<file path="src/rtl/ethernet_tx.sv">
// Serial Ethernet frame transmitter: preamble, SFD, addresses, EtherType,
// payload and CRC-32 FCS, one bit per clock, followed by an idle gap.
module ethernet_tx #(
  parameter int unsigned MAX_PAYLOAD = 64,
  parameter int unsigned IFG_CYCLES  = 12
) (
  input  logic                   Clk,
  input  logic                   Reset,
  input  logic                   Start,
  input  logic [47:0]            DestAddr,
  input  logic [47:0]            SrcAddr,
  input  logic [15:0]            PayloadLen,
  input  logic [MAX_PAYLOAD-1:0] Payload,
  output logic                   Output1,
  output logic                   TxValid,
  output logic                   Busy,
  output logic                   Done,
  output logic                   Error
);

  localparam int unsigned CW = 16;
  localparam logic [CW-1:0] PRE_LAST  = CW'(61);
  localparam logic [CW-1:0] SFD_LAST  = CW'(1);
  localparam logic [CW-1:0] ADDR_LAST = CW'(47);
  localparam logic [CW-1:0] TYPE_LAST = CW'(15);
  localparam logic [CW-1:0] FCS_LAST  = CW'(31);
  localparam logic [CW-1:0] IFG_LAST  = CW'(IFG_CYCLES - 1);
  localparam logic [15:0]   MAX_LEN   = 16'(MAX_PAYLOAD);
  localparam logic [31:0]   POLY      = 32'h04C1_1DB7;

  typedef enum logic [3:0] {
    S_IDLE, S_PRE, S_SFD, S_DEST, S_SRC, S_TYPE, S_PAY, S_FCS, S_GAP
  } state_t;

  state_t                 state;
  logic [CW-1:0]          cnt;
  logic [31:0]            crc;
  logic [47:0]            dest_sh;
  logic [47:0]            src_sh;
  logic [15:0]            type_sh;
  logic [15:0]            len_q;
  logic [MAX_PAYLOAD-1:0] pay_sh;

  // One step of the MSB-first, non-reflected CRC-32 shift register.
  function automatic logic [31:0] crc_step(input logic [31:0] c, input logic b);
    crc_step = {c[30:0], 1'b0} ^ ((c[31] ^ b) ? POLY : 32'h0);
  endfunction

  // Frame sequencer: each edge emits the next line bit; cnt holds the number
  // of bits still to go in the field currently on the line.
  always_ff @(posedge Clk or negedge Reset) begin
    if (!Reset) begin
      state   <= S_IDLE;
      cnt     <= '0;
      crc     <= '0;
      dest_sh <= '0;
      src_sh  <= '0;
      type_sh <= '0;
      len_q   <= '0;
      pay_sh  <= '0;
      Output1 <= 1'b0;
      TxValid <= 1'b0;
      Busy    <= 1'b0;
      Done    <= 1'b0;
      Error   <= 1'b0;
    end else begin
      Done  <= 1'b0;
      Error <= 1'b0;
      case (state)
        S_IDLE: begin
          if (Start) begin
            if (PayloadLen > MAX_LEN) begin
              Error <= 1'b1;
            end else begin
              state   <= S_PRE;
              cnt     <= PRE_LAST;
              crc     <= '1;
              dest_sh <= DestAddr;
              src_sh  <= SrcAddr;
              type_sh <= PayloadLen;
              len_q   <= PayloadLen;
              // Left-align so payload bit PayloadLen-1 sits at the MSB.
              pay_sh  <= Payload << (MAX_LEN - PayloadLen);
              Output1 <= 1'b1;
              TxValid <= 1'b1;
              Busy    <= 1'b1;
            end
          end
        end
        S_PRE: begin
          if (cnt == '0) begin
            state   <= S_SFD;
            cnt     <= SFD_LAST;
            Output1 <= 1'b1;
          end else begin
            cnt     <= cnt - CW'(1);
            Output1 <= ~cnt[0];
          end
        end
        S_SFD: begin
          if (cnt == '0) begin
            state   <= S_DEST;
            cnt     <= ADDR_LAST;
            Output1 <= dest_sh[47];
            crc     <= crc_step(crc, dest_sh[47]);
            dest_sh <= dest_sh << 1;
          end else begin
            cnt     <= cnt - CW'(1);
            Output1 <= 1'b1;
          end
        end
        S_DEST: begin
          if (cnt == '0) begin
            state   <= S_SRC;
            cnt     <= ADDR_LAST;
            Output1 <= src_sh[47];
            crc     <= crc_step(crc, src_sh[47]);
            src_sh  <= src_sh << 1;
          end else begin
            cnt     <= cnt - CW'(1);
            Output1 <= dest_sh[47];
            crc     <= crc_step(crc, dest_sh[47]);
            dest_sh <= dest_sh << 1;
          end
        end
        S_SRC: begin
          if (cnt == '0) begin
            state   <= S_TYPE;
            cnt     <= TYPE_LAST;
            Output1 <= type_sh[15];
            crc     <= crc_step(crc, type_sh[15]);
            type_sh <= type_sh << 1;
          end else begin
            cnt     <= cnt - CW'(1);
            Output1 <= src_sh[47];
            crc     <= crc_step(crc, src_sh[47]);
            src_sh  <= src_sh << 1;
          end
        end
        S_TYPE: begin
          if (cnt == '0) begin
            if (len_q == '0) begin
              state   <= S_FCS;
              cnt     <= FCS_LAST;
              Output1 <= ~crc[31];
              crc     <= crc << 1;
            end else begin
              state   <= S_PAY;
              cnt     <= len_q - CW'(1);
              Output1 <= pay_sh[MAX_PAYLOAD-1];
              crc     <= crc_step(crc, pay_sh[MAX_PAYLOAD-1]);
              pay_sh  <= pay_sh << 1;
            end
          end else begin
            cnt     <= cnt - CW'(1);
            Output1 <= type_sh[15];
            crc     <= crc_step(crc, type_sh[15]);
            type_sh <= type_sh << 1;
          end
        end
        S_PAY: begin
          if (cnt == '0) begin
            state   <= S_FCS;
            cnt     <= FCS_LAST;
            Output1 <= ~crc[31];
            crc     <= crc << 1;
          end else begin
            cnt     <= cnt - CW'(1);
            Output1 <= pay_sh[MAX_PAYLOAD-1];
            crc     <= crc_step(crc, pay_sh[MAX_PAYLOAD-1]);
            pay_sh  <= pay_sh << 1;
          end
        end
        S_FCS: begin
          if (cnt == '0) begin
            state   <= S_GAP;
            cnt     <= IFG_LAST;
            Output1 <= 1'b0;
            TxValid <= 1'b0;
            Done    <= 1'b1;
          end else begin
            cnt     <= cnt - CW'(1);
            Output1 <= ~crc[31];
            crc     <= crc << 1;
          end
        end
        S_GAP: begin
          if (cnt == '0) begin
            state <= S_IDLE;
            Busy  <= 1'b0;
          end else begin
            cnt <= cnt - CW'(1);
          end
        end
        default: begin
          state   <= S_IDLE;
          Output1 <= 1'b0;
          TxValid <= 1'b0;
          Busy    <= 1'b0;
        end
      endcase
    end
  end

endmodule

</file>
<file path="config.mk">
export PLATFORM = ihp-sg13g2
export DESIGN_NAME = ethernet_tx
export DESIGN_NICKNAME = d
export VERILOG_FILES = /design/src/rtl/ethernet_tx.sv
export SDC_FILE = /design/constraint.sdc
export NUM_CORES = 1
export LEC_CHECK = 0
export BUFFER_PORTS_ARGS = -buffer_cell sg13g2_buf_2
export CORE_ASPECT_RATIO = 2
export CORE_MARGIN = 24
export CORE_UTILIZATION = 55
export DETAILED_ROUTE_END_ITERATION = 6
export MAX_ROUTING_LAYER = Metal4
export PLACE_DENSITY = 0.78
export SLEW_MARGIN = 20
export SYNTH_ARGS = -nofsm -noshare
export SYNTH_HDL_FRONTEND = slang
export SYNTH_SLANG_ARGS = --single-unit
export TNS_END_PERCENT = 5
</file>
<file path="constraint.sdc">
create_clock -name Clk -period 2.76 [get_ports Clk]
set_clock_uncertainty 0.1 [all_clocks]
set_input_delay 0.552 -clock Clk [delete_from_list [all_inputs] [get_ports Clk]]
set_output_delay 0.552 -clock Clk [all_outputs]
set_load 0.01 [all_outputs]
</file>
<file path="ihp-sg13g2_excerpts/config.mk">
# From ihp-sg13g2/config.mk (excerpt)
# The design's config.mk overrides what is set with ?=.
export DONT_USE_CELLS += \
sg13g2_lgcp_1 \
sg13g2_sighold \
sg13g2_slgcp_1 \
sg13g2_dfrbp_2
export IO_PLACER_V ?= Metal2
export IO_PLACER_H ?= Metal3
export CORE_MARGIN ?= 17.5
export PLACE_DENSITY ?= 0.65
export MIN_ROUTING_LAYER    ?= Metal2
export MAX_ROUTING_LAYER    ?= Metal5
</file>
<file path="ihp-sg13g2_excerpts/tech.lef">
# From ihp-sg13g2/lef/sg13g2_tech.lef (excerpt)
LAYER Metal1
  TYPE ROUTING ;
  DIRECTION HORIZONTAL ;
  PITCH 0.42 ;
  WIDTH 0.16 ;
END Metal1
LAYER Metal2
  TYPE ROUTING ;
  DIRECTION VERTICAL ;
  PITCH 0.48 ;
  WIDTH 0.20 ;
END Metal2
LAYER Metal3
  TYPE ROUTING ;
  DIRECTION HORIZONTAL ;
  PITCH 0.42 ;
  WIDTH 0.20 ;
END Metal3
LAYER Metal4
  TYPE ROUTING ;
  DIRECTION VERTICAL ;
  PITCH 0.48 ;
  WIDTH 0.20 ;
END Metal4
LAYER Metal5
  TYPE ROUTING ;
  DIRECTION HORIZONTAL ;
  PITCH 0.42 ;
  WIDTH 0.20 ;
END Metal5
# From ihp-sg13g2/lef/sg13g2_stdcell.lef (excerpt)
SITE CoreSite
  CLASS CORE ;
  SIZE 0.48 BY 3.78 ;
END CoreSite
</file>
<file path="ihp-sg13g2_excerpts/setRC.tcl">
# From ihp-sg13g2/setRC.tcl (excerpt)
# kohm/um and pF/um, for estimates until the routed wires are extracted.
set_layer_rc -layer Metal2 -resistance 2.53519E-03 -capacitance 1.69121E-04
set_layer_rc -layer Metal3 -resistance 1.54329E-03 -capacitance 1.82832E-04
set_layer_rc -layer Metal4 -resistance 6.31424E-04 -capacitance 1.66454E-04
set_layer_rc -layer Metal5 -resistance 6.84051E-04 -capacitance 8.57431E-05
set_wire_rc -signal -resistance 2.07259E-03 -capacitance 1.73072E-04
set_wire_rc -clock -resistance 2.48603E-03 -capacitance 1.44812E-04
</file>
<file path="ihp-sg13g2_excerpts/cells.lib">
/* Parts of the Liberty data used for synthesis and timing (excerpt, values as in the source). It
   holds, for a selection of cell families, the type with the most instances after synthesis of the
   first run. Some cells of the worst setup path after layout of the first run are included. Delay
   tables are given for some arcs of that path, cut to the rows and columns near its slews and
   loads. Where several tables fit an arc's edges, the slowest sets its delay; tables that set no
   delay on this path are left out. Everything else is left out. */
/* ihp-sg13g2/lib/sg13g2_stdcell_typ_1p20V_25C.lib */
library (sg13g2_stdcell_typ_1p20V_25C) {
  delay_model : table_lookup;
  capacitive_load_unit (1,pf);
  leakage_power_unit : "1pW";
  time_unit : "1ns";
  voltage_unit : "1V";
  nom_temperature : 25;
  nom_voltage : 1.2;
  operating_conditions (sg13g2_stdcell_typ_1p20V_25C) {
    process : 1;
    temperature : 25;
    voltage : 1.2;
  }
  lu_table_template (TIMING_DELAY_7x7ds1) {
    variable_1 : input_net_transition;
    variable_2 : total_output_net_capacitance;
  }
  cell (sg13g2_a221oi_1) {
    area : 14.5152;
    pin (Y) {
      direction : "output";
      function : "!((A1*A2)+(B1*B2)+C1)";
      max_capacitance : 0.3;
      timing () {
        related_pin : "A2";
        timing_sense : negative_unate;
        timing_type : combinational;
        when : "(A1 * B1 * !B2 * !C1)";
        cell_rise (TIMING_DELAY_7x7ds1) {
          index_1 ("0.0186, 0.0966, 0.174");
          index_2 ("0.001, 0.0234");
          values ( \
            "0.118621, 0.318279", \
            "0.148888, 0.349803", \
            "0.16945, 0.373222" \
          );
        }
      }
    }
    pin (A1) {
      direction : "input";
      capacitance : 0.00296655;
    }
    pin (A2) {
      direction : "input";
      capacitance : 0.00300247;
    }
    pin (B1) {
      direction : "input";
      capacitance : 0.00292453;
    }
    pin (B2) {
      direction : "input";
      capacitance : 0.00302059;
    }
    pin (C1) {
      direction : "input";
      capacitance : 0.0028559;
    }
  }
  cell (sg13g2_buf_2) {
    area : 9.072;
    pin (X) {
      direction : "output";
      function : "A";
      max_capacitance : 0.6;
      timing () {
        related_pin : "A";
        timing_sense : positive_unate;
        timing_type : combinational;
        cell_fall (TIMING_DELAY_7x7ds1) {
          index_1 ("0.0186, 0.0966, 0.174, 0.3294");
          index_2 ("0.001, 0.0468");
          values ( \
            "0.0610477, 0.122568", \
            "0.0973287, 0.160149", \
            "0.121182, 0.185907", \
            "0.154834, 0.224317" \
          );
        }
      }
    }
    pin (A) {
      direction : "input";
      capacitance : 0.00261926;
    }
  }
  cell (sg13g2_dfrbpq_1) {
    area : 48.9888;
    cell_leakage_power : 510.516;
    pin (Q) {
      direction : "output";
      function : "IQ";
      max_capacitance : 0.3;
    }
    pin (CLK) {
      direction : "input";
      capacitance : 0.00276968;
    }
    pin (D) {
      direction : "input";
      capacitance : 0.00141962;
    }
    pin (RESET_B) {
      direction : "input";
      capacitance : 0.00508666;
    }
    ff (IQ,IQN) {
      clear : "RESET_B'";
      clocked_on : "CLK";
      next_state : "D";
    }
  }
  cell (sg13g2_mux2_1) {
    area : 18.144;
    cell_leakage_power : 246.339;
    pin (X) {
      direction : "output";
      function : "(!S*A0)+(S*A1)";
      max_capacitance : 0.3;
    }
    pin (A0) {
      direction : "input";
      capacitance : 0.00278055;
    }
    pin (A1) {
      direction : "input";
      capacitance : 0.00288461;
    }
    pin (S) {
      direction : "input";
      capacitance : 0.00505031;
    }
  }
  cell (sg13g2_nand2_2) {
    area : 10.8864;
    pin (Y) {
      direction : "output";
      function : "!(A*B)";
      max_capacitance : 0.6;
      timing () {
        related_pin : "A";
        timing_sense : negative_unate;
        timing_type : combinational;
        cell_fall (TIMING_DELAY_7x7ds1) {
          index_1 ("0.0186, 0.0966, 0.174, 0.3294");
          index_2 ("0.001, 0.0468, 0.078");
          values ( \
            "0.027759, 0.128487, 0.194985", \
            "0.0486642, 0.169885, 0.237191", \
            "0.0604594, 0.205843, 0.277278", \
            "0.0763355, 0.262417, 0.345925" \
          );
        }
      }
    }
    pin (A) {
      direction : "input";
      capacitance : 0.00559162;
    }
    pin (B) {
      direction : "input";
      capacitance : 0.00571313;
    }
  }
  cell (sg13g2_nor2_1) {
    area : 7.2576;
    pin (Y) {
      direction : "output";
      function : "!(A+B)";
      max_capacitance : 0.3;
      timing () {
        related_pin : "B";
        timing_sense : negative_unate;
        timing_type : combinational;
        cell_fall (TIMING_DELAY_7x7ds1) {
          index_1 ("0.0186, 0.0966");
          index_2 ("0.039, 0.0648");
          values ( \
            "0.108211, 0.165142", \
            "0.157191, 0.215366" \
          );
        }
      }
    }
    pin (A) {
      direction : "input";
      capacitance : 0.00304068;
    }
    pin (B) {
      direction : "input";
      capacitance : 0.00291906;
    }
  }
  cell (sg13g2_o21ai_1) {
    area : 9.072;
    cell_leakage_power : 126.64;
    pin (Y) {
      direction : "output";
      function : "!((A1+A2)*B1)";
      max_capacitance : 0.3;
    }
    pin (A1) {
      direction : "input";
      capacitance : 0.00337155;
    }
    pin (A2) {
      direction : "input";
      capacitance : 0.0033406;
    }
    pin (B1) {
      direction : "input";
      capacitance : 0.00320963;
    }
  }
}
</file>
# Word level (Yosys, flattened, before mapping)
# Cells that the tools add are included.
# Widths: inputs -> output; s select.
# totals
regBits	249
latchBits	0
mem_bits_rw	0
mem_bits_ro	0
out_inout_bits	5
elab_cells	157
mem_count	0
# classes
addsub	3
mul	0
n_div	0
n_lt_le_gt_ge	1
eq_ne	25
shift	1
mux	77
n_bitwise	14
reduce_logical	23
# ops
op	count
$mux 48	8
$mux 64	5
$mux 32	9
$pmux 48 s3	2
$mux 16	14
$pmux 32 s7	1
$pmux 64 s3	1
$pmux 16 s8	1
$xor 32x27->32	4
$mux 27	4
$shl 64x16->64	1
$pmux 16 s3	1
$mux 4	10
$pmux 4 s9	1
$ne 2x2->1 const B	17
$logic_not 16->1	2
$sub 16x1->16 const B	2
$reduce_and 5->1	4
$mux 1	17
$eq 4x3->1 const B	4
$gt 16x7->1 const B	1
$sub 7x16->16 const A	1
$reduce_or 7->1	2
$reduce_and 4->1	3
other kinds (15)	29

# Logic depth before layout (Yosys ltp)
# Gate-level depths: netlist of the first run.
# logic_depth
word_depth	6
depth_mapped	14

# Worst setup path after synthesis of the first run
# OpenSTA, ideal clock, no wires.
# synth_path
kind	in2reg
startpoint	input PayloadLen[0]
endpoint	register pay_sh[62]
setup_time_ns	0.122
t_arrival_ns	1.896
t_required_ns	2.538
setup_slack_ns	0.642
cell_stages	10
cell_sequence	buf_2 buf_4 buf_4 buf_2 buf_4 mux4_1 mux4_1 a221oi_1 o21ai_1 mux2_1
# synth_between
elab_chain_len	5
elab_cells_between_ends	8
cone_classes	add/sub: 1; order compare: 1; eq/ne: 1; shift: 1; mux: 3; reduce/logical: 1
# synth_rtl
item	line	text
from (decl)	12	input logic [15:0] PayloadLen,
$sub 7x16->16	83	pay_sh <= Payload << (MAX_LEN - PayloadLen);
$shl 64x16->64	83	
$mux 64	72	if (PayloadLen > MAX_LEN) begin
$mux 64	71	if (Start) begin
$pmux 64 s3	69	case (state)
to (signal assigned)	83	
to (signal assigned)	152	pay_sh <= pay_sh << 1;
to (signal assigned)	171	pay_sh <= pay_sh << 1;
to (decl)	42	logic [MAX_PAYLOAD-1:0] pay_sh;
# Several ways; a longest one is shown, not always the timed one. The select of a mux whose other input is x is not followed.
# A chain may end at the register's enable or synchronous reset.

# Final worst setup path of the first run
# layout_path
startpoint	input PayloadLen[2]
endpoint	register pay_sh[32]
# Same word-level chain as after synthesis.

# Use of the excerpt's cells after synthesis of the first run
# synth_cell_usage
cell	count	area_um2
dfrbpq_1	249	12198.2
mux2_1	242	4390.8
o21ai_1	191	1732.8
nor2_1	119	863.7
buf_2	80	725.8
a221oi_1	61	885.4
nand2_2	4	43.5
other types (29)	1177	12882.6
total	2123	33722.8

# Slew, load and delay along the final worst setup path of the first run
# With extracted wires. A load is pins plus wire; the timer also models wire resistance, so a delay can differ from the table's value at that load.
# layout_launch
kind	in2reg
input_arrival_ns	0.5520
# layout_arcs
cell	pins	edges	input_wire_delay_ns	input_slew_ns	fanout	output_load_pF	arc_delay_ns	out_arrival_ns
buf_2	A -> X	fall -> fall	0.0000	0.0001	8	0.0336	0.0956	0.6477
nor4_1	B -> Y	fall -> rise	0.0004	0.0630	1	0.0183	0.3317	0.9798
buf_2	A -> X	rise -> rise	0.0006	0.3520	6	0.0519	0.2395	1.2199
nand2_2	A -> Y	rise -> fall	0.0031	0.1150	4	0.0157	0.0921	1.3151
a221oi_1	A2 -> Y	fall -> rise	0.0001	0.0756	2	0.0065	0.1897	1.5049
buf_1	A -> X	rise -> rise	0.0001	0.1465	8	0.0341	0.1926	1.6975
buf_1	A -> X	rise -> rise	0.0008	0.1448	2	0.0123	0.1295	1.8278
nor2_1	B -> Y	rise -> fall	0.0001	0.0610	4	0.0396	0.1353	1.9633
buf_2	A -> X	fall -> fall	0.0001	0.1522	6	0.0387	0.1665	2.1299
a221oi_1	B1 -> Y	fall -> rise	0.0009	0.0742	1	0.0190	0.2775	2.4083
a22oi_1	B2 -> Y	rise -> fall	0.0005	0.2930	1	0.0025	0.0999	2.5087
# layout_path_end
t_arrival_ns	2.5087
t_required_ns	2.7804
setup_slack_ns	0.2717

==> results.md, run 1 <==
* Post-synth top flop: dfrbpq_1
* Startpoint Class: input port
* Syn avg cell area at 15.89 um^2
* Commonest non-fill, non-tap cell in the layout: buf_1
* Placer Congestion at around 0.82
* Area added between synthesis and finish at 9.721%
* Cells after Synth at 2,123
* PwrDens at 248.2 mW/mm^2
* CTS tree: done
* Worst hold slack at 0.1788 ns
* F_max at about 0.4 GHz
* Global-route wire length before repair at 127,900 um
* Final core occ at 0.6157
* Initial core utilization at 0.5612
* Area occupied by multi-input gates at between 0.015 and 0.02 mm^2
* Vias in the first global route at 17,094
* Setup Viol. Count Final at 0
* RSZ-0062 raised after global routing: no
* Clock buffer depth at 3
* Slowest CP cell: nor4_1
* Post-CTS resize count at 0
* Seq. cell area at 0.01220 mm^2
* Fraction of layout instances using a drive strength above 1 at 0.1264
* GRT Total Usage at 0.1746
* Setup ws final at 0.2717 ns
* DRC viols at 0
* Worst Hold Class: flop to flop
* Leakage at ~1700 nW
* I/O pins at 184
* Wire per inst at 36.04 um
* TritonRoute pass-1 iters at 5
* Crit path largest cell delay at around 0.33 ns
* Rows at 91
* Crit-path most repeated cell: buf_2
* Commonest cells after routing, fill and taps aside: 281 x buf_1, 249 x dfrbpq_1, 242 x mux2_1
* CTS root buf: buf_16
* Syn Std Cell Area at 0.03373 mm^2
* Postcts setup bufs at 0
* Final Hold Viols at 0
* HPWL after DPL at 73,280 um
* Yosys warns at 1
* Maximum number of pins on one net before global-route repair at 9
* Design Power at between 9 and 10 mW
* H-tree Lvls at 3
* Total grt overflow at 0
* CTS buffer count at 41
* Period utilization at 0.9016
* Max-fanout violation count at 0
* Die W at 223.1 um
* Nets@finish at approximately 2,600
* Ant diodes at 0
* Cell family with most CP delay: buffers and inverters
* Fin crit period at 2.488 ns
* CP bufs+invs at 5
* Critical Path End Type: flop
* Remaining antenna violation count at 0
* Drt initial violations at 1,708
* Maximum vdd drop at 31.05 mV
* DR vias at 18,269
* Routed vias/inst at 7.546
* # Taps at 0
* CP Cell Sequence: buf_2 -> nor4_1 -> buf_2 -> nand2_2 -> a221oi_1 -> buf_1 -> buf_1 -> nor2_1 -> buf_2 -> a221oi_1 -> a22oi_1
* Clock-pin slew on the worst setup and hold paths at 0.03 ns
* Clock Sink Count at 249
* Worst-Skew Late Latency at 0.26 ns
* Worst-Margin Slew at 0.5535 ns
* DP Worst Slack at ~0.077 ns
* IO buf count at 183
* Setup_tns at 0 ns
* Core ar. at 0.06010 mm^2
* Pins Over Slew Limit at 0
* Final wirelength at 87,250 um
* Initial antenna violation count at 0
* Hold Buf Count CTS at 0
* Max_cap viols at 0
* Die Span Y at 398.2 um
* Worst EP required at 2.78 ns
* Die ar. at 0.08884 mm^2
* Syn Nets at between 2,000 and 2,500
* Register bit count reported by yosys at 249
* Cell variety after synth at 36
* WP data arrival at 2.51 ns
* Number of fill cells at approximately 3,000
* Post-synthesis sequential area ratio at 0.3617
* Status: completed
* Slew margin rel. at 0.7793
* Critical Path Fanout Max at 8
* WS Path Type: input port to flop
-- state kept, by name (all words and copies together) (netlist names) --
signal	count
pay_sh	64
dest_sh	48
TxValid	1
type_sh	16
Busy	1
state	4
Error	1
Done	1
cnt	16
src_sh	48
Output1	1
crc	32
len_q	16
-- where the power goes --
part	switching [mW]	total (mW)	internal, mW
sequential	0.0148	4.76	4.75
combinational	0.640	1.11	0.474
clock	1.09	3.31	2.22
total	1.75	9.18	7.44
-- per-stage QoR --
stage,instance area (um^2),std cells
floorplan,33730,2123
global placement,35090,2378
detailed placement,35090,2378
CTS,37000,2421
global route,37000,2421
finish,37000,2421
-- worst min-delay path, cell delays in order (launching register included) --
cell	delay [ns]
dfrbpq_1	0.17
nand2_1	0.03
o21ai_1	0.04
-- logic make-up (layout without fill, tap and decap cells) --
kind of cell | after synthesis | in the layout | share of synthesized area
multiplexers | 291 | 291 | 0.1856
AND/OR/NAND/NOR | 700 | 700 | 0.1865
XOR/XNOR | 24 | 24 | 0.01033
buffers and inverters | 359 | 657 | 0.1043
AO/OA/AOI/OAI | 500 | 500 | 0.1516
flip-flops | 249 | 249 | 0.3617
-- cell usage after synthesis (all sizes together), types with 28 or more instances --
cell type	count	area share
nand2b	28	0.0075
mux4	49	0.055
dfrbpq	249	0.36
nor4	34	0.014
a21oi	137	0.037
nor2b	81	0.022
mux2	242	0.13
a221oi	61	0.026
inv	86	0.014
buf	273	0.090
and2	49	0.013
o21ai	191	0.051
nand3	55	0.015
nor2	119	0.026
nor3	85	0.024
a22oi	86	0.028
nand2	160	0.035
-- routing by layer --
layer / up-vias / wire length, um / share of wire / GRT usage
Metal1: 8383 / - / - / -
Metal2: 8492 / 42100 / 0.48 / 0.3399
Metal3: 1394 / 28440 / 0.33 / 0.1387
Metal4: 0 / 16710 / 0.19 / 0.05354
Metal5: - / 0 / 0 / -
-- layout make-up --
class,count,area share
Inverter,86,0.01270
Multi-Input combinational cell,1515,0.4867
Timing Repair Buffer,528,0.1193
Clock buffer,42,0.05148
Clock inverter,1,0.0001471
Sequential cell,249,0.3296
-- final timing paths --
kind / start / endpoint / slack [ns] / cells after the start
min in group asynchronous: Reset / crc[13]$_DFFE_PN0P_ / 0.45 / 1
min reg2reg: src_sh[35]$_DFFE_PN0P_ / src_sh[35]$_DFFE_PN0P_ / 0.18 / 2
max in group asynchronous: Reset / pay_sh[6]$_DFFE_PN0P_ / 1.30 / 4
max reg2reg: cnt[0]$_DFFE_PN0P_ / crc[22]$_DFFE_PN0P_ / 0.28 / 11
max: PayloadLen[2] / pay_sh[32]$_DFFE_PN0P_ / 0.27 / 11
min: src_sh[35]$_DFFE_PN0P_ / src_sh[35]$_DFFE_PN0P_ / 0.18 / 2
(Power assumes the default switching activity.)
==> run 2: changes to the inputs <==
--- a/config.mk
+++ b/config.mk
@@ -8,10 +8,10 @@
 export BUFFER_PORTS_ARGS = -buffer_cell sg13g2_buf_2
 export CORE_ASPECT_RATIO = 2
 export CORE_MARGIN = 24
-export CORE_UTILIZATION = 55
+export CORE_UTILIZATION = 40
 export DETAILED_ROUTE_END_ITERATION = 6
 export MAX_ROUTING_LAYER = Metal4
-export PLACE_DENSITY = 0.78
+export PLACE_DENSITY = 0.6
 export SLEW_MARGIN = 20
 export SYNTH_ARGS = -nofsm -noshare
 export SYNTH_HDL_FRONTEND = slang
==> run 2 against run 1 <==
Against the previous run: clock-buffer cell count stayed put; via count up 0.94%; utilization shrank 16 points; maximum frequency grew 1.9%.
==> results.md, run 2 (same netlist as run 1, synthesis figures left out) <==
* PwrDens at 246.6 mW/mm^2 (-0.65%)
* F_max at 0.4096 GHz (+1.9%)
* Setup_tns at 0 ns (unchanged)
* DR vias at 18,440 (+0.94%)
* Routed vias/inst at 7.481 (-0.87%)
* Initial core utilization at 0.4068 (-0.1543)
* Worst Hold Depth at 2 (unchanged)
* CP Cell Sequence: nor4_1 -> nand3_1 -> buf_1 -> buf_1 -> o21ai_1 -> a21o_1 -> a21oi_1 -> buf_8 -> buf_2 -> buf_2 -> mux2_1
* Clock buffer depth at 3 (unchanged)
* Ant diodes at 0 (unchanged)
* Number of fill cells at 4,986 (+63%)
* Top Registers: pay_sh (64), dest_sh (48), src_sh (48)
* Remaining antenna violation count at 0 (unchanged)
* DRC viols at 0 (unchanged)
* Maximum number of pins on one net before global-route repair at 9 (unchanged)
* Commonest cells after routing, fill and taps aside: 309 x buf_1, 249 x dfrbpq_1, 242 x mux2_1
* Die Span Y at 458.6 um (+15%)
* Critical Path Fanout Max at 8 (unchanged)
* Max_cap viols at 0 (unchanged)
* Clock-pin slew on the worst setup and hold paths at 0.02 ns (about the same)
* Design area at 0.03752 mm^2 (+1.4%)
* HPWL after DPL at 78,130 um (+6.6%)
* Final wirelength at 94,390 um (+8.2%)
* Maximum vdd drop at 4.251 mV (-86%)
* Global-route wire length before repair at 136,300 um (+6.5%)
* CTS tree: done
* GRT Total Usage at 0.1444 (-0.03021)
* RSZ-0062 raised after global routing: no
* Nets@finish at 2,644 (+1.7%)
* Crit path largest cell delay at 0.31 ns (-0.02 ns)
* Largest register FFs at 64 (unchanged)
* Startpoint Class: flop
* Clock Sink Count at 249 (unchanged)
* I/O pins at 184 (unchanged)
* Cell family with most CP delay: buffers and inverters
* Total grt overflow at 0 (unchanged)
* Leakage at 3052 nW (+81%)
* CTS root buf: buf_16
* CTS buffer count at 41 (unchanged)
* Commonest non-fill, non-tap cell in the layout: buf_1
* Die W at 253.3 um (+14%)
* IO buf count at 183 (unchanged)
* # Taps at 0 (unchanged)
* WP data arrival at 2.48 ns (-0.03 ns)
* CP bufs+invs at 5 (unchanged)
* WS Path Type: flop to flop
* Area added between synthesis and finish at 11.25%
* Initial antenna violation count at 0 (unchanged)
* Status: completed
* Rows at 107 (+18%)
* Worst-Skew Late Latency at 0.26 ns (about the same)
* Fin crit period at 2.441 ns (-0.04683 ns)
* Slowest CP cell: nand3_1
* Pins Over Slew Limit at 0 (unchanged)
* Drt initial violations at 2,091 (+22%)
* Post-CTS resize count at 0 (unchanged)
* Worst Hold Class: flop to flop
* Vias in the first global route at 17,372 (+1.6%)
* Slew margin rel. at 0.7710 (-0.008282)
* TritonRoute pass-1 iters at 5 (unchanged)
* Reg2Reg Depth at 11 (unchanged)
* H-tree Lvls at 3 (unchanged)
* Final Hold Viols at 0 (unchanged)
* Core ar. at 0.08290 mm^2 (+38%)
* Critical Path End Type: flop
* Setup Viol. Count Final at 0 (unchanged)
* Postcts setup bufs at 0 (unchanged)
* Max-fanout violation count at 0 (unchanged)
* Placer Congestion at 0.9046 (+10%)
* Fraction of layout instances using a drive strength above 1 at 0.1306 (+0.004235)
* Post-Place Cell Area at 0.03561 mm^2 (+1.5%)
* Top reg by flops: pay_sh
* Die ar. at 0.1162 mm^2 (+31%)
* Wire per inst at 38.29 um (+6.3%)
* Worst-Margin Slew at 0.5742 ns (+0.02077 ns)
* Worst EP required at 2.80 ns (+0.02 ns)
* Hold Buf Count CTS at 0 (unchanged)
* Period utilization at 0.8846 (-0.01697)
* Crit path depth at 11 (unchanged)
-- run 2: changes by cell type in the layout (fill, tap and decap cells not counted), sizes merged --
cell and delta:
buf +44
-- run 2: metrics by stage --
| stage | instances | power [mW] | utilization | hold slack (ns) | setup WS, ns |
|---|---|---|---|---|---|
| CTS | 2465 | 9.242 | 0.4526 | 0.1805 | 0.3382 |
| global placement | 2422 | 5.914 | 0.4296 | 0.1704 | 0.1995 |
| global route | 2465 | 9.473 | 0.4526 | 0.1943 | 0.1453 |
| floorplan | 2123 | 5.453 | - | 0.1600 | 0.6424 |
| finish | 2465 | 9.252 | 0.4526 | 0.1805 | 0.3185 |
| detailed placement | 2422 | 5.923 | 0.4296 | 0.1738 | 0.1353 |
-- run 2: report_power, final --
part           switching (mW)  total (mW)  internal (mW)
Combinational           0.672        1.17          0.497
Clock                    1.10        3.32           2.22
Sequential             0.0146        4.76           4.75
Total                    1.79        9.25           7.46
-- run 2: routing by layer --
metal	up-vias	wire [um]	track usage
Metal5	-	0	-
Metal4	0	13600	0.02726
Metal3	1239	32120	0.1203
Metal2	8718	48680	0.2922
Metal1	8483	-	-
-- run 2: area by class of cell --
| type | instances | area, um^2 | area share |
|---|---|---|---|
| clock buffer | 42 | 1905 | 0.05078 |
| sequential | 249 | 12200 | 0.3251 |
| timing repair buffer | 572 | 4930 | 0.1314 |
| clock inverter | 1 | 5.443 | 0.0001451 |
| multi-input combinational | 1515 | 18010 | 0.4801 |
| inverter | 86 | 469.9 | 0.01252 |
-- run 2: worst paths after layout --
path / from / slack (ns) / endpoint
worst max-delay path: cnt[12]$_DFFE_PN0P_ / 0.32 / dest_sh[25]$_DFFE_PN0P_
worst min-delay path: src_sh[42]$_DFFE_PN0P_ / 0.18 / src_sh[42]$_DFFE_PN0P_
worst max register to register: cnt[12]$_DFFE_PN0P_ / 0.32 / dest_sh[25]$_DFFE_PN0P_
worst min register to register: src_sh[42]$_DFFE_PN0P_ / 0.18 / src_sh[42]$_DFFE_PN0P_
max in group asynchronous: Reset / 1.32 / dest_sh[12]$_DFFE_PN0P_
min in group asynchronous: Reset / 0.49 / src_sh[40]$_DFFE_PN0P_
-- run 2: worst min-delay path, cell delays in order (launching register included) --
cell,delay (ns)
dfrbpq_1,0.17
nand2_1,0.04
o21ai_1,0.04
==> run 3: changes to the inputs <==
--- a/config.mk
+++ b/config.mk
@@ -6,7 +6,7 @@
 export NUM_CORES = 1
 export LEC_CHECK = 0
 export BUFFER_PORTS_ARGS = -buffer_cell sg13g2_buf_2
-export CORE_ASPECT_RATIO = 2
+export CORE_ASPECT_RATIO = 0.75
 export CORE_MARGIN = 24
 export CORE_UTILIZATION = 40
 export DETAILED_ROUTE_END_ITERATION = 6
==> run 3 against run 2 <==
Against the previous run: clock-buffer cell count is the same; via count fell by 7.6%; flip-flop and latch count unchanged; critical endpoint is now pay_sh[57]$_DFFE_PN0P_; largest cell class unchanged; largest power group unchanged.
==> results.md, run 3 (same netlist as run 1, synthesis figures left out) <==
* Postcts setup bufs at 0 (unchanged)
* Cell family with most CP delay: compound AO/OA/AOI/OAI gates
* RSZ-0062 raised after global routing: no
* Clock buffer depth at 3 (unchanged)
* Top Registers: pay_sh (64), dest_sh (48), src_sh (48)
* Critical R2R Capture: pay_sh[21]$_DFFE_PN0P_
* Core ar. at 0.08232 mm^2 (-0.70%)
* Fraction of layout instances using a drive strength above 1 at 0.1336 (+0.002978)
* Drt initial violations at 1,029 (-51%)
* Sw Share at 0.1906 (-0.002981)
* Routed vias/inst at 6.986 (-6.6%)
* Hold endpoint: src_sh[8]$_DFFE_PN0P_
* Status: completed
* Maximum number of pins on one net before global-route repair at 9 (unchanged)
* DR top layer: Metal4
* Logic pwr share at 0.118 (-0.008)
* CP Cell Sequence: buf_2 -> buf_8 -> buf_1 -> o21ai_1 -> nand2_1 -> buf_1 -> mux2_1 -> a21oi_1 -> a221oi_1 -> nor4_1 -> o21ai_1
* Worst-Margin Slew at 0.5231 ns (-0.05114 ns)
* CTS buffer count at 41 (unchanged)
* Clock-pin slew on the worst setup and hold paths at 0.02 ns (about the same)
* PwrDens at 245.2 mW/mm^2 (-0.58%)
* Max_cap viols at 0 (unchanged)
* Post-CTS resize count at 0 (unchanged)
* Slew margin rel. at 0.7914 (+0.02040)
* R2R Setup Slk at 0.41 ns (+0.09 ns)
* Global-route wire length before repair at 125,900 um (-7.6%)
* Initial core utilization at 0.4097 (+0.002861)
* Largest register FFs at 64 (unchanged)
* Setup_tns at 0 ns (unchanged)
* Max-fanout violation count at 0 (unchanged)
* Placer Congestion at 0.6998 (-23%)
* Nets@finish at 2,619 (-0.95%)
* DRC viols at 0 (unchanged)
* Area added between synthesis and finish at 11.11%
* Final core occ at 0.4552 (+0.002632)
* Setup ws final at 0.2789 ns (-0.03957 ns)
* Critical Path Fanout Max at 8 (unchanged)
* Total length of routed Metal3 wires at 41,510 um (+29%)
* I/O pins at 184 (unchanged)
* Total grt overflow at 0 (unchanged)
* IO buf count at 183 (unchanged)
* # Taps at 0 (unchanged)
* Wire per inst at 33.93 um (-11%)
* Metal4 routed WL at 2621 um (-81%)
* CTS tree: done
* Min-delay src: src_sh[8]$_DFFE_PN0P_
* Vias in the first global route at 17,737 (+2.1%)
* Crit path largest cell delay at 0.31 ns (about the same)
* Dpl cells at 2,397 (-1.0%)
* Top reg by flops: pay_sh
* Die Span Y at 299.5 um (-35%)
* Initial antenna violation count at 0 (unchanged)
* Startpoint Class: input port
* DR vias at 17,047 (-7.6%)
* Final wirelength at 82,780 um (-12%)
* Die W at 383.3 um (+51%)
* Clock power frac at 0.364 (+0.005)
* DP Worst Slack at 0.1061 ns (-0.02928 ns)
* Rows at 65 (-39%)
* Reg2Reg Depth at 10 (-1)
* HPWL after DPL at 67,770 um (-13%)
* TritonRoute pass-1 iters at 5 (unchanged)
* WL Metal2 at 38,650 um (-21%)
* Die ar. at 0.1148 mm^2 (-1.2%)
* Sw power at 1.751 mW (-2.2%)
* Commonest non-fill, non-tap cell in the layout: buf_1
* Worst EP required at 2.80 ns (about the same)
* Period utilization at 0.8989 (+0.01434)
* Ant diodes at 0 (unchanged)
* Slowest CP cell: nand2_1
* Seq pwr share at 0.518 (+0.003)
* Worst Hold Depth at 2 (unchanged)
* Remaining antenna violation count at 0 (unchanged)
* H-tree Lvls at 3 (unchanged)
* GRT Total Usage at 0.1266 (-0.01773)
* CTS root buf: buf_16
* Clock Sink Count at 249 (unchanged)
* Setup Viol. Count Final at 0 (unchanged)
* Worst hold slack at 0.1770 ns (-0.003521 ns)
* Worst Hold Class: flop to flop
* Critical Path End Type: flop
* Finished Layout Cells at 2,440 (-1.0%)
* Final Hold Viols at 0 (unchanged)
* Hold Buf Count CTS at 0 (unchanged)
* F_max at 0.4031 GHz (-1.6%)
* Leakage at 3039 nW (-0.44%)
* WS Path Type: input port to flop
* Number of fill cells at 4,860 (-2.5%)
* Fin crit period at 2.481 ns (+0.03957 ns)
* RR Startpoint: len_q[0]$_DFFE_PN0P_
* Pins Over Slew Limit at 0 (unchanged)
* Maximum vdd drop at 4.838 mV (+14%)
* Worst-Skew Late Latency at 0.27 ns (about the same)
* Commonest cells after routing, fill and taps aside: 280 x buf_1, 249 x dfrbpq_1, 242 x mux2_1
* WP data arrival at 2.52 ns (+0.04 ns)
* Int Power at 7.433 mW (-0.33%)
* CP bufs+invs at 4 (-1)
run 3: layout make-up:
| class | instances | area, um^2 | area share |
|---|---|---|---|
| inverters | 86 | 469.9 | 0.01254 |
| repair buffers | 547 | 4884 | 0.1303 |
| clock buffers | 42 | 1905 | 0.05084 |
| clock inverters | 1 | 5.443 | 0.0001453 |
| flip-flops and latches | 249 | 12200 | 0.3255 |
| multi-input cells | 1515 | 18010 | 0.4806 |
run 3: worst register-to-register path, stage delays in order (launching register included):
cell and delay [ns]:
dfrbpq_1 0.23, or4_1 0.27, nand2b_1 0.29, nor4_2 0.40
a21oi_1 0.25, nand2_2 0.08, buf_4 0.13, buf_1 0.20
buf_1 0.15, nand2_1 0.07, o21ai_1 0.05
run 3: worst max path at each step:
stage	start	to	slack (ns)	cells after the start
after CTS	len_q[0]$_DFFE_PN0P_	pay_sh[21]$_DFFE_PN0P_	0.39	10
after detailed placement	PayloadLen[1]	pay_sh[57]$_DFFE_PN0P_	0.11	11
after global placement	PayloadLen[2]	pay_sh[57]$_DFFE_PN0P_	0.09	11
after floorplan	PayloadLen[0]	pay_sh[62]$_DFFE_PN0P_	0.64	10
after global routing	PayloadLen[1]	pay_sh[57]$_DFFE_PN0P_	0.21	11
final	PayloadLen[1]	pay_sh[57]$_DFFE_PN0P_	0.28	11
run 3: per-layer routing:
| metal | vias to the layer above | GRT usage |
|---|---|---|
| Metal2 | 8109 | 0.2012 |
| Metal1 | 8415 | - |
| Metal4 | 0 | 0.001068 |
| Metal3 | 523 | 0.1669 |
| Metal5 | - | - |
run 3: power groups by stage:
| stage | clock (mW) | combinational (mW) | sequential, mW |
|---|---|---|---|
| 2_1_floorplan | 0 | 0.661 | 4.79 |
| 3_3_place_gp | 0 | 1.04 | 4.79 |
| 3_5_place_dp | 0 | 1.05 | 4.79 |
| 4_1_cts | 3.38 | 1.05 | 4.76 |
| 5_1_grt | 3.51 | 1.15 | 4.76 |
| 6_report | 3.34 | 1.08 | 4.76 |
run 3: per-stage QoR:
| step | total power [mW] | area [um^2] |
|---|---|---|
| 6_report | 9.187 | 37470 |
| 5_1_grt | 9.424 | 37470 |
| 4_1_cts | 9.192 | 37470 |
| 3_5_place_dp | 5.844 | 35560 |
| 3_3_place_gp | 5.834 | 35560 |
| 2_1_floorplan | 5.453 | 33730 |
